**src/rtl/reg_file.sv**
```systemverilog
// Configuration register file for the NeoPixel LED controller: byte-wide
// WS28xx bit-timing and channel-geometry registers with derived bit-period totals.
module reg_file (
    input  logic       clk_i,
    input  logic       rst_i,
    input  logic [2:0] reg_rd_addr_i,
    input  logic       reg_wr_en_i,
    input  logic [2:0] reg_wr_addr_i,
    input  logic [7:0] reg_wr_data_i,
    output logic [7:0] reg_t0h_time_o,
    output logic [8:0] reg_t0s_time_o,
    output logic [7:0] reg_t1h_time_o,
    output logic [8:0] reg_t1s_time_o,
    output logic [7:0] reg_chan_len_o,
    output logic [3:0] reg_chan_cnt_o,
    output logic [7:0] reg_rd_data_o
);

    typedef enum logic [2:0] {
        ADDR_T0H      = 3'd0,
        ADDR_T0L      = 3'd1,
        ADDR_T1H      = 3'd2,
        ADDR_T1L      = 3'd3,
        ADDR_CHAN_LEN = 3'd4,
        ADDR_CHAN_CNT = 3'd5,
        ADDR_RSVD6    = 3'd6,
        ADDR_RSVD7    = 3'd7
    } reg_addr_e;

    logic [7:0] t0h_q;
    logic [7:0] t0l_q;
    logic [7:0] t1h_q;
    logic [7:0] t1l_q;
    logic [7:0] chan_len_q;
    logic [3:0] chan_cnt_q;
    logic [7:0] rd_mux;

    // NOTE: every register here has a reset value because the waveform
    // generator consumes these outputs directly; an X period would leak out.
    always_ff @(posedge clk_i) begin
        if (rst_i) begin
            // NOTE: non-blocking assignments so all registers update together
            // and the read path sees the pre-edge values.
            t0h_q      <= 8'h00;
            t0l_q      <= 8'h00;
            t1h_q      <= 8'h00;
            t1l_q      <= 8'h00;
            chan_len_q <= 8'h00;
            chan_cnt_q <= 4'h0;
        end else if (reg_wr_en_i) begin
            case (reg_addr_e'(reg_wr_addr_i))
                ADDR_T0H:      t0h_q      <= reg_wr_data_i;
                ADDR_T0L:      t0l_q      <= reg_wr_data_i;
                ADDR_T1H:      t1h_q      <= reg_wr_data_i;
                ADDR_T1L:      t1l_q      <= reg_wr_data_i;
                ADDR_CHAN_LEN: chan_len_q <= reg_wr_data_i;
                ADDR_CHAN_CNT: chan_cnt_q <= reg_wr_data_i[3:0];
                default:       ;
            endcase
        end
    end

    // Reserved addresses fall through to the zero default.
    always_comb begin
        rd_mux = 8'h00;
        case (reg_addr_e'(reg_rd_addr_i))
            ADDR_T0H:      rd_mux = t0h_q;
            ADDR_T0L:      rd_mux = t0l_q;
            ADDR_T1H:      rd_mux = t1h_q;
            ADDR_T1L:      rd_mux = t1l_q;
            ADDR_CHAN_LEN: rd_mux = chan_len_q;
            ADDR_CHAN_CNT: rd_mux = {4'h0, chan_cnt_q};
            default:       rd_mux = 8'h00;
        endcase
    end

    always_ff @(posedge clk_i) begin
        if (rst_i) begin
            reg_rd_data_o <= 8'h00;
        end else begin
            reg_rd_data_o <= rd_mux;
        end
    end

    assign reg_t0h_time_o = t0h_q;
    assign reg_t1h_time_o = t1h_q;
    assign reg_chan_len_o = chan_len_q;
    assign reg_chan_cnt_o = chan_cnt_q;

    // 9-bit sums cannot overflow: the maximum is 0xFF + 0xFF = 0x1FE.
    assign reg_t0s_time_o = {1'b0, t0h_q} + {1'b0, t0l_q};
    assign reg_t1s_time_o = {1'b0, t1h_q} + {1'b0, t1l_q};

endmodule

```
**config.mk**
```make
export PLATFORM = ihp-sg13g2
export DESIGN_NAME = reg_file
export DESIGN_NICKNAME = d
export VERILOG_FILES = /design/src/rtl/reg_file.sv
export SDC_FILE = /design/constraint.sdc
export NUM_CORES = 1
export LEC_CHECK = 0
export ABC_CLOCK_PERIOD_IN_PS = 2700
export BUFFER_PORTS_ARGS = -buffer_cell sg13g2_buf_2
export CAP_MARGIN = 40
export CELL_PAD_IN_SITES_DETAIL_PLACEMENT = 1
export CELL_PAD_IN_SITES_GLOBAL_PLACEMENT = 1
export CORE_MARGIN = 25
export CORE_UTILIZATION = 30
export DETAILED_ROUTE_END_ITERATION = 16
export MAX_ROUTING_LAYER = Metal4
export PLACE_DENSITY = 0.58
export SLEW_MARGIN = 20
export SYNTH_ARGS = -nofsm -noshare
export SYNTH_HDL_FRONTEND = slang
export SYNTH_SLANG_ARGS = --single-unit
export TNS_END_PERCENT = 20
```
**constraint.sdc**
```tcl
create_clock -name clk_i -period 2.7 [get_ports clk_i]
set_input_delay 0.135 -clock clk_i [delete_from_list [all_inputs] [get_ports clk_i]]
set_output_delay 0.135 -clock clk_i [all_outputs]
set_load 0.02 [all_outputs]
```
-- After elaboration in Yosys (flattened, before gate mapping)
Cells that the tools add are included.
- bits in registers: 52
- bits of input ports: 17
- logic and storage cells: 28
- add/subtract/negate cells: 2
- eq/ne operators: 10
- multiplexer cells: 1
- reductions and logical operators: 8
- operators with widths (kind ; number):
    8-bit one-hot mux with 6 select lines ; 1
    8-bit by 8-bit adder with 9-bit output ; 2
    3-bit by 2-bit == test with 1-bit output, second input constant ; 4
    3-bit == test, second input constant ; 4
    2-bit AND reduction ; 6
    3-bit by 1-bit == test with 1-bit output, second input constant ; 2
    3-bit logical NOT ; 2

-- Longest topological paths before layout
Gate-level depths: netlist of the first run.
- word-level depth: 2
- gate-level depth with buffers: 7
- mapped depth without buffers: 6

-- Worst setup path after synthesis of the first run
Ideal clock, no wire load.
- path kind: reg2out
- start point: register t1h_q[0] (netlist: reg_t1h_time_o[0])
- end point: output reg_t1s_time_o[7]
- arrival: 1134 ps
- data required time: 2565 ps
- setup slack: 1431 ps
- cell stages (with the launch flop): 7
- buffers on the path: 0
- path through: dfrbpq_1 a22oi_1 or3_1 a221oi_1 o21ai_1 a21o_1 xnor2_1
- cells in the longest elaborated chain, start to end: 1
- RTL lines (element ; line ; text):
    start: declaration ; 32 ; logic [7:0] t1h_q;
    start signal: assignment ; 54 ; ADDR_T1H: t1h_q <= reg_wr_data_i;
    8-bit by 8-bit adder with 9-bit output ; 92 ; assign reg_t1s_time_o = {1'b0, t1h_q} + {1'b0, t1l_q};
    end: declaration ; 13 ; output logic [8:0] reg_t1s_time_o,
Every way passes these cells.

-- Worst setup path after layout of the first run
- start point: register t0h_q[0] (netlist: reg_t0h_time_o[0])
- end point: output reg_t0s_time_o[8]
- cells in the longest elaborated chain, start to end: 1
- RTL lines (element ; line ; text):
    start: declaration ; 30 ; logic [7:0] t0h_q;
    start signal: assignment ; 52 ; ADDR_T0H: t0h_q <= reg_wr_data_i;
    8-bit by 8-bit adder with 9-bit output ; 91 ; assign reg_t0s_time_o = {1'b0, t0h_q} + {1'b0, t0l_q};
    end: declaration ; 11 ; output logic [8:0] reg_t0s_time_o,
Every way passes these cells.

==> results of run 1 <==
-- power groups by stage --
stage	Clock, mW	Sequential, mW	Combinational, mW
finish	0.311	1.07	0.123
global route	0.359	1.07	0.137
CTS	0.326	1.07	0.124
detailed placement	0	1.08	0.124
global placement	0	1.08	0.123
floorplan	0	1.08	0.0684
-- final cells by class --
cell class | instances | area, um2 | share of cell area (%)
timing repair buffer | 85 | 744 | 10.9
inverter | 8 | 43.5 | 0.637
clock buffer | 9 | 131 | 1.91
multi-input combinational | 300 | 2970 | 43.4
tie | 52 | 377 | 5.52
sequential | 52 | 2550 | 37.3
clock inverter | 4 | 21.8 | 0.319
-- placed cells by master (no fill, tap or decap), types with 6 or more instances in the layout --
| cell | instances |
|---|---|
| mux2_1 | 20 |
| inv_1 | 12 |
| nor2_1 | 24 |
| buf_2 | 70 |
| nand2_1 | 90 |
| xor2_1 | 13 |
| o21ai_1 | 15 |
| and2_1 | 11 |
| tiehi | 52 |
| nor3_1 | 6 |
| xnor2_1 | 17 |
| a21oi_1 | 48 |
| a22oi_1 | 13 |
| dfrbpq_1 | 52 |
| buf_4 | 9 |
| buf_1 | 15 |
| or2_1 | 8 |
| nor2b_1 | 13 |
-- how the worst max path moves through the flow --
stage	startpoint	endpoint	slack (ns)	depth (start not counted)
finish	reg_t0h_time_o[0]	reg_t0s_time_o[8]	1.06	7
global route	reg_t1h_time_o[1]	reg_t1s_time_o[5]	0.90	7
CTS	reg_t1h_time_o[0]	reg_t1s_time_o[5]	1.03	7
detailed placement	reg_t1h_time_o[1]	reg_t1s_time_o[5]	1.33	7
global placement	reg_t0h_time_o[2]	reg_t0s_time_o[8]	1.34	7
floorplan	reg_t1h_time_o[0]	reg_t1s_time_o[7]	1.43	6
-- per-layer routing --
layer | track usage (%) | part of all wire (%) | wire length, um
Metal3 | 9.39 | 45 | 6850
Metal4 | 0 | 0.58 | 87
Metal2 | 14.3 | 54 | 8140
Metal5 | - | 0 | 0
-- kinds of logic (layout without fill, tap and decap cells) --
family	count (synthesis)	count (layout)	synth area share, %
buffers and inverters	24	106	2.87
flip-flops	52	52	44.8
AND/OR/NAND/NOR	167	167	23.5
other	1	52	0.128
multiplexers	21	21	7.05
XOR/XNOR	30	30	7.66
AO/OA/AOI/OAI	82	82	14.0
-- worst max-delay path, cell delays in order (launching register included) --
cell and delay [ns]:
dfrbpq_1 0.26, a22oi_1 0.15, or4_1 0.23, a22oi_1 0.15, o21ai_1 0.16, a21o_1 0.15
o21ai_1 0.04, buf_2 0.14
-- registers in the layout (all words and copies together) (netlist names) --
name,count
reg_chan_cnt_o,4
reg_chan_len_o,8
reg_rd_data_o,8
reg_t0h_time_o,8
reg_t1h_time_o,8
t0l_q,8
t1l_q,8
-- metrics by stage --
step / power [mW] / util [%] / setup slack (ns)
detailed placement: 1.21 / 35.9 / 1.33
CTS: 1.52 / 36.7 / 1.03
finish: 1.50 / 36.7 / 1.06
global route: 1.56 / 36.7 / 0.900
floorplan: 1.15 / - / 1.43
global placement: 1.21 / 35.9 / 1.34
==> results.sh, run 1 <==
export IMPL_status="finished, final reports clean"
export IMPL_first_global_vias=3074
export IMPL_holdPathStages=2
export IMPL_reg2reg_to="reg_rd_data_o[2]"
export IMPL_htreeDepth=3
export IMPL_drc=0
export IMPL_synthTopCellsByArea="dfrbpq_1 (45%), nand2_1 (11%), a21oi_1 (7.7%)"
export IMPL_io_pins=71
export IMPL_slew_violations=0
export IMPL_clkTransAtPathRegs_ns=0.05
export IMPL_grt_first_pass_wirelength_um=22800
export IMPL_fin_tns_setup_ns=0
export IMPL_yosys_warnings=1
export IMPL_r2r_start="reg_t0h_time_o[2]"
export IMPL_worst_slew_pin_slew_ns=0.794
export IMPL_drt_wl_total_um=15100
export IMPL_leakagePower_nw=711
export IMPL_worstSetupStartpointType="flop"
export IMPL_p_per_area_mw_per_mm2=220
export IMPL_syn_inst=377
export IMPL_cap_viol_max_count=0
export IMPL_drt_iter0_markers=107
export IMPL_internal_power_mw=1.23
export IMPL_yosysMostFrequentCell="nand2_1"
export IMPL_start_util_pct=30.5
export IMPL_grt_antenna_before_repair=0
export IMPL_instances_no_fill=510
export IMPL_die_width_um=188
export IMPL_critical_path_required_ns=2.57
export IMPL_cp_data_arrival_time_ns=1.51
export IMPL_via_count=2840
export IMPL_rsz0062_at_grt="no"
export IMPL_r2r_cells=5
export IMPL_r2r_slack_ns=1.78
export IMPL_ys_top_cells_by_count="nand2_1 (90), dfrbpq_1 (52), a21oi_1 (48)"
export IMPL_ant_nets=0
export IMPL_synth_seq_cells=52
export IMPL_die_h_um=188
export IMPL_combPwrFrac_pct=8.2
export IMPL_place_gp_congestion=0.620
export IMPL_well_tap_count=0
export IMPL_relSlewSlack_pct=68.4
export IMPL_synth_top_area_share_pct=44.8
export IMPL_synth_cell_types=26
export IMPL_drive_gt1_share_pct=15.7
export IMPL_grt_usage_pct=8.03
export IMPL_fin_crit_sh_pct=60.9
export IMPL_drv_fanout=0
export IMPL_clock_path_buffers=2
export IMPL_hold_viol=0
export IMPL_netlist_area_mm2=0.00569
export IMPL_insertion_delay_ns=0.25
export IMPL_gr_total_overflow=0
export IMPL_yosysTopAreaCell="dfrbpq_1"
export IMPL_switchingPower_uw=272
export IMPL_cts_buffers=9
export IMPL_placementRows=36
export IMPL_clock_fmax_mhz=608
export IMPL_netSwitchingFraction_pct=18.1
export IMPL_cts_sinks=52
export IMPL_crit_path_end_kind="output port"
export IMPL_areaGrowthSynthToFinish_pct=20.2
export IMPL_grt_max_degree=9
export IMPL_ys_seq_area_share_pct=44.8
export IMPL_via_per_inst=5.57
export IMPL_skew_ns=0.00404
export IMPL_die_area_mm2=0.0352
export IMPL_core_area_mm2=0.0186
export IMPL_ctsResizeCount=0
export IMPL_clock_root_buffer="buf_4"
export IMPL_syn_area_per_cell_um2=15.1
export IMPL_dr_pass1_iters=4
export IMPL_hold_path_class="primary input to flop"
export IMPL_cp_max_fo=6
export IMPL_hp_start="rst_i"
export IMPL_fill_cells=1394
export IMPL_fin_crit_ns=1.64
export IMPL_clockPowerShare_pct=20.7
export IMPL_setup_viol=0
export IMPL_wire_per_inst_um=29.6
export IMPL_dp_hpwl_um=11900
export IMPL_place_area_mm2=0.00668
export IMPL_path_class="flop to output port"
export IMPL_cts_hold_buf=0
export IMPL_cts_tree="done"
export IMPL_placedCellCount=497
export IMPL_diodes=0
export IMPL_whs_ns=0.0485
export IMPL_port_buffer_count=70
export IMPL_p_seq_share_pct=71.1
export IMPL_whs_endpoint="t1l_q[5]"
export IMPL_design_area_mm2=0.00683
export IMPL_synthFlopType="dfrbpq_1"
export IMPL_cts_setup_buffers=0
export IMPL_layout_nets=525
export IMPL_irDropWorstVdd_mv=4.19
Power figures use the tool's default switching activity.
==> inputs of run 2 (changes only) <==
--- a/config.mk
+++ b/config.mk
@@ -5,7 +5,8 @@
 export SDC_FILE = /design/constraint.sdc
 export NUM_CORES = 1
 export LEC_CHECK = 0
-export ABC_CLOCK_PERIOD_IN_PS = 2700
+export ABC_AREA = 1
+export ABC_CLOCK_PERIOD_IN_PS = 1600
 export BUFFER_PORTS_ARGS = -buffer_cell sg13g2_buf_2
 export CAP_MARGIN = 40
 export CELL_PAD_IN_SITES_DETAIL_PLACEMENT = 1
@@ -14,7 +15,7 @@
 export CORE_UTILIZATION = 30
 export DETAILED_ROUTE_END_ITERATION = 16
 export MAX_ROUTING_LAYER = Metal4
-export PLACE_DENSITY = 0.58
+export PLACE_DENSITY = 0.59
 export SLEW_MARGIN = 20
 export SYNTH_ARGS = -nofsm -noshare
 export SYNTH_HDL_FRONTEND = slang
==> constraint.sdc (replaced) <==
create_clock -name clk_i -period 1.6 [get_ports clk_i]
set_input_delay 0.08 -clock clk_i [delete_from_list [all_inputs] [get_ports clk_i]]
set_output_delay 0.08 -clock clk_i [all_outputs]
set_load 0.02 [all_outputs]
==> results.sh, run 2 <==
export IMPL_cp_data_arrival_time_ns=1.38
export IMPL_drive_gt1_share_pct=24.0
export IMPL_startpoint="t0l_q[0]"
export IMPL_worst_slew_pin_slew_ns=0.539
export IMPL_ant_nets=0
export IMPL_die_h_um=181
export IMPL_synthFlopType="dfrbpq_1"
export IMPL_holdPathStages=3
export IMPL_whs_endpoint="reg_t1h_time_o[5]"
export IMPL_gr_total_overflow=0
export IMPL_max_stage_delay_ns=0.24
export IMPL_placementRows=34
export IMPL_cts_buffers=9
export IMPL_drv_fanout=0
export IMPL_via_count=2548
export IMPL_insertion_delay_ns=0.24
export IMPL_layout_nets=499
export IMPL_place_area_mm2=0.00620
export IMPL_htreeDepth=3
export IMPL_yosysTopAreaCell="dfrbpq_1"
export IMPL_fill_cells=1249
export IMPL_grt_usage_pct=7.15
export IMPL_slew_violations=0
export IMPL_status="finished, final reports clean"
export IMPL_synth_top_area_share_pct=49.3
export IMPL_synthTopCellsByArea="dfrbpq_1 (49%), a21oi_1 (9.1%), o21ai_1 (8.4%)"
export IMPL_ys_top_cells_by_count="inv_1 (56), a21oi_1 (52), dfrbpq_1 (52)"
export IMPL_layout_common_cells="buf_2 (71), inv_1 (60), a21oi_1 (52), tiehi (52), o21ai_1 (48)"
export IMPL_rsz0062_at_grt="no"
export IMPL_crit_path_frequent_cell="nand2_2"
export IMPL_design_area_mm2=0.00638
export IMPL_final_core_util_pct=38.0
export IMPL_dr_pass1_iters=4
export IMPL_syn_inst=345
export IMPL_hold_viol=0
export IMPL_drt_wl_total_um=12700
export IMPL_setup_viol=0
export IMPL_clkTransAtPathRegs_ns=0.06
export IMPL_hp_start="reg_wr_data_i[5]"
export IMPL_cts_hold_buf=0
export IMPL_netlist_area_mm2=0.00517
export IMPL_wl_metal3_um=5460
export IMPL_wl_metal2_um=7150
export IMPL_skew_ns=0.00809
export IMPL_yosysMostFrequentCell="inv_1"
export IMPL_clock_path_buffers=2
export IMPL_wl_metal4_um=93
export IMPL_whs_ns=0.0909
export IMPL_reg2reg_to="reg_rd_data_o[4]"
export IMPL_place_gp_congestion=0.613
export IMPL_cp_cell_sequence="nand2_2, o21ai_1, nand2_1, nand2_2, nand2_2, nand2_2, nand2_2, nand2_2, nand2_2, nand2_2, nand2_2, nand2_2, nand2_2, nand2_2, buf_2"
export IMPL_cp_max_fo=4
export IMPL_synth_cell_types=21
export IMPL_hold_path_class="primary input to flop"
export IMPL_port_buffer_count=70
export IMPL_die_width_um=181
export IMPL_dp_hpwl_um=10200
export IMPL_areaGrowthSynthToFinish_pct=23.3
export IMPL_final_seq_area_mm2=0.00256
export IMPL_relSlewSlack_pct=78.5
export IMPL_first_global_vias=2731
export IMPL_irDropWorstVdd_mv=7.73
export IMPL_path_class="flop to output port"
export IMPL_r2r_cells=4
export IMPL_leakagePower_nw=629
export IMPL_fin_crit_sh_pct=91.5
export IMPL_worst_path_dominant_cell_family="simple AND/OR/NAND/NOR gates"
export IMPL_fin_crit_ns=1.46
export IMPL_multi_input_comb_area_mm2=0.00221
export IMPL_diodes=0
export IMPL_cp_num_cells=15
export IMPL_p_per_area_mw_per_mm2=408
export IMPL_clock_root_buffer="buf_4"
export IMPL_well_tap_count=0
export IMPL_worstSetupStartpointType="flop"
export IMPL_slowest_stage="dfrbpq_1"
export IMPL_drt_iter0_markers=83
export IMPL_cap_viol_max_count=0
export IMPL_grt_antenna_before_repair=0
export IMPL_core_area_mm2=0.0168
export IMPL_clock_fmax_mhz=683
export IMPL_cts_tree="done"
export IMPL_grt_first_pass_wirelength_um=19100
export IMPL_critical_path_required_ns=1.52
export IMPL_crit_path_end_kind="output port"
export IMPL_ys_seq_area_share_pct=49.3
export IMPL_finalWorstSetupSlack_ns=0.136
export IMPL_drc=0
export IMPL_r2r_start="reg_t1h_time_o[4]"
export IMPL_fin_tns_setup_ns=0
export IMPL_die_area_mm2=0.0329
export IMPL_yosys_warnings=1
export IMPL_path_buf_inv=1
export IMPL_final_common_cell="buf_2"
export IMPL_start_util_pct=30.8
export IMPL_r2r_slack_ns=0.90
export IMPL_io_pins=71
export IMPL_wire_per_inst_um=26.3
export IMPL_dp_slack_ns=0.339
export IMPL_syn_area_per_cell_um2=15.0
export IMPL_via_per_inst=5.26
export IMPL_grt_max_degree=9
export IMPL_synth_seq_cells=52
export IMPL_cts_sinks=52
[run 2: cell families after synthesis]
group | synth area share, %
AO/OA/AOI/OAI | 21.7
XOR/XNOR | 7.30
buffers and inverters | 7.86
flip-flops | 49.3
other | 0.140
AND/OR/NAND/NOR | 13.8
[run 2: power by group]
part / internal (mW) / switching (mW) / total (mW)
Combinational: 0.0824 / 0.159 / 0.241
Sequential: 1.80 / 0.0278 / 1.83
Clock: 0.216 / 0.312 / 0.528
[run 2: final cells by class]
cell class | count | area share (%)
multi-input combinational | 222 | 34.7
clock buffer | 9 | 2.05
clock inverter | 4 | 0.341
tie | 52 | 5.92
timing repair buffer | 89 | 12.2
inverter | 56 | 4.78
sequential | 52 | 40.1
[run 2: tightest hold or removal path, delay by kind of cell]
kind	cells	cell delay, ns
AOI/OAI and AO/OA	2	0.13
buffers and inverters	1	0.09
[run 2: how the worst max path moves through the flow]
stage / end / slack (ns)
after floorplan: reg_t0s_time_o[8] / 0.46
final: reg_t0s_time_o[7] / 0.14
after global placement: reg_t1s_time_o[8] / 0.38
after global routing: reg_t0s_time_o[8] / 0.008
after CTS: reg_t1s_time_o[7] / 0.06
after detailed placement: reg_t1s_time_o[7] / 0.34
[run 2: layer usage]
metal,global-route usage [%],share of wire [%]
Metal2,12.9,56
Metal3,8.25,43
Metal4,0,0.73
Metal5,-,0
[run 2: what timing repair did]
item                                    4_1_cts  5_1_grt
setup buffers                                 0        2
endpoints found under the setup margin        0        4
gates resized for setup                       0        5
[run 2: metrics by stage]
stage	total power [mW]	instances
after floorplan	1.99	396
after global placement	2.10	469
after detailed placement	2.10	469
after CTS	2.62	482
after global routing	2.69	484
final	2.60	484
==> inputs of run 3 (changes only) <==
--- a/config.mk
+++ b/config.mk
@@ -12,10 +12,10 @@
 export CELL_PAD_IN_SITES_DETAIL_PLACEMENT = 1
 export CELL_PAD_IN_SITES_GLOBAL_PLACEMENT = 1
 export CORE_MARGIN = 25
-export CORE_UTILIZATION = 30
+export CORE_UTILIZATION = 42
 export DETAILED_ROUTE_END_ITERATION = 16
 export MAX_ROUTING_LAYER = Metal4
-export PLACE_DENSITY = 0.59
+export PLACE_DENSITY = 0.79
 export SLEW_MARGIN = 20
 export SYNTH_ARGS = -nofsm -noshare
 export SYNTH_HDL_FRONTEND = slang
==> results.sh, run 3 (synthesis gave the netlist of run 2 again) <==
export IMPL_status="finished, final reports clean"
export IMPL_gr_total_overflow=0
export IMPL_dp_hpwl_um=10200
export IMPL_via_per_inst=5.30
export IMPL_grt_usage_pct=9.05
export IMPL_leakagePower_nw=307
export IMPL_irDropWorstVdd_mv=5.81
export IMPL_wire_per_inst_um=25.5
export IMPL_drc=0
export IMPL_port_buffer_count=70
export IMPL_areaGrowthSynthToFinish_pct=24.6
export IMPL_via_count=2593
export IMPL_clock_root_buffer="buf_4"
export IMPL_slew_violations=0
export IMPL_grt_first_pass_wirelength_um=18900
export IMPL_final_common_cell="buf_2"
export IMPL_fin_crit_sh_pct=90.6
export IMPL_critical_path_required_ns=1.52
export IMPL_layout_nets=504
export IMPL_drive_gt1_share_pct=23.7
export IMPL_hold_viol=0
export IMPL_cts_tree="done"
export IMPL_cts_sinks=52
export IMPL_placedCellCount=468
export IMPL_crit_path_end_kind="output port"
export IMPL_start_util_pct=44.3
export IMPL_final_core_util_pct=55.1
export IMPL_ant_nets=0
export IMPL_clkTransAtPathRegs_ns=0.05
export IMPL_combPwrFrac_pct=9.6
export IMPL_insertion_delay_ns=0.24
export IMPL_cap_viol_max_count=0
export IMPL_clockPowerShare_pct=19.9
export IMPL_worst_slew_pin_slew_ns=0.440
export IMPL_drt_iter0_markers=135
export IMPL_cts_hold_buf=0
export IMPL_relSlewSlack_pct=82.4
export IMPL_first_global_vias=2719
export IMPL_grt_antenna_before_repair=0
export IMPL_switchingPower_uw=488
export IMPL_netSwitchingFraction_pct=18.8
export IMPL_p_seq_share_pct=70.6
export IMPL_layout_common_cells="buf_2 (68), inv_1 (60), a21oi_1 (52), tiehi (52), o21ai_1 (48)"
export IMPL_totalPowerFinal_mw=2.59
export IMPL_fin_crit_ns=1.45
export IMPL_rsz0062_at_grt="yes"
export IMPL_clock_path_buffers=2
export IMPL_diodes=0
export IMPL_setup_viol=0
export IMPL_r2r_slack_ns=0.87
export IMPL_internal_power_mw=2.10
export IMPL_placementRows=28
export IMPL_cp_max_fo=5
export IMPL_p_per_area_mw_per_mm2=403
export IMPL_core_area_mm2=0.0117
export IMPL_instances_no_fill=489
export IMPL_drt_wl_total_um=12500
export IMPL_cp_data_arrival_time_ns=1.37
export IMPL_die_width_um=161
export IMPL_worstSetupStartpointType="flop"
export IMPL_htreeDepth=3
export IMPL_drv_fanout=0
export IMPL_dr_pass1_iters=4
export IMPL_well_tap_count=0
export IMPL_die_area_mm2=0.0259
export IMPL_startpoint="reg_t0h_time_o[1]"
export IMPL_clock_fmax_mhz=690
export IMPL_cts_buffers=9
export IMPL_grt_max_degree=9
export IMPL_r2r_start="reg_t0h_time_o[0]"
export IMPL_io_pins=71
export IMPL_die_h_um=161
export IMPL_path_class="flop to output port"
export IMPL_r2r_cells=4
export IMPL_place_gp_congestion=0.655
export IMPL_whs_ns=0.0965
export IMPL_skew_ns=0.00568
export IMPL_crit_end="reg_t0s_time_o[7]"
export IMPL_hold_path_class="primary input to flop"
export IMPL_reg2reg_to="reg_rd_data_o[0]"
## run 3: cell type report
cell class / instances / area, um2
Multi-Input combinational cell: 222 / 2210
Clock buffer: 9 / 131
Sequential cell: 52 / 2560
Tie cell: 52 / 377
Inverter: 56 / 305
Clock inverter: 4 / 21.8
Timing Repair Buffer: 94 / 838
Fill cell: 852 / 5240
## run 3: what timing repair did
| item | in CTS | in global routing |
|---|---|---|
| setup buffers | 0 | 8 |
| gates resized for setup | 0 | 8 |
| setup endpoints to repair | 0 | 5 |
## run 3: power groups by stage
stage | clock network, mW | registers, mW | logic [mW]
after floorplan | 0 | 1.86 | 0.126
after global placement | 0 | 1.85 | 0.234
after detailed placement | 0 | 1.86 | 0.241
after CTS | 0.533 | 1.83 | 0.243
after global routing | 0.578 | 1.83 | 0.277
final | 0.515 | 1.83 | 0.248
## run 3: worst max-delay path, cell delays in order (launching register included)
cell	delay [ns]
dfrbpq_2	0.22
nor2_2	0.04
o21ai_1	0.14
nand2_1	0.10
nand2_2	0.05
nand2_2	0.05
nand2_2	0.05
nand2_2	0.05
nand2_2	0.05
nand2_2	0.05
nand2_2	0.05
nand2_2	0.06
nand2_2	0.05
nand2_2	0.05
nand2_2	0.04
buf_8	0.08
## run 3: per-stage QoR
step | instance area (um2) | setup TNS [ns] | setup slack [ns]
3_5_place_dp | 6190 | 0 | 0.328
6_report | 6440 | 0 | 0.151
3_3_place_gp | 6190 | 0 | 0.391
2_1_floorplan | 5540 | 0 | 0.465
4_1_cts | 6340 | 0 | 0.0458
5_1_grt | 6440 | -0.0233 | -0.0112
## run 3: worst min-delay path by stage
stage	from	endpoint	slack (ns)	cells past startpoint
after detailed placement	reg_chan_len_o[4]	reg_chan_len_o[4]	0.30	2
final	reg_wr_data_i[3]	reg_t0h_time_o[3]	0.1	3
after global placement	reg_chan_cnt_o[3]	reg_chan_cnt_o[3]	0.29	2
after floorplan	reg_wr_data_i[2]	reg_chan_len_o[2]	0.22	2
after global routing	reg_wr_data_i[3]	reg_t0h_time_o[3]	0.09	3
after CTS	reg_wr_data_i[3]	reg_t0h_time_o[3]	0.09	3
## run 3: routing by layer
layer | routed length, um | up-vias | GRT usage [%]
Metal5 | 0 | - | -
Metal4 | 278 | 0 | 0.0867
Metal3 | 5150 | 46 | 9.47
Metal2 | 7060 | 1144 | 17.5
Metal1 | - | 1403 | -
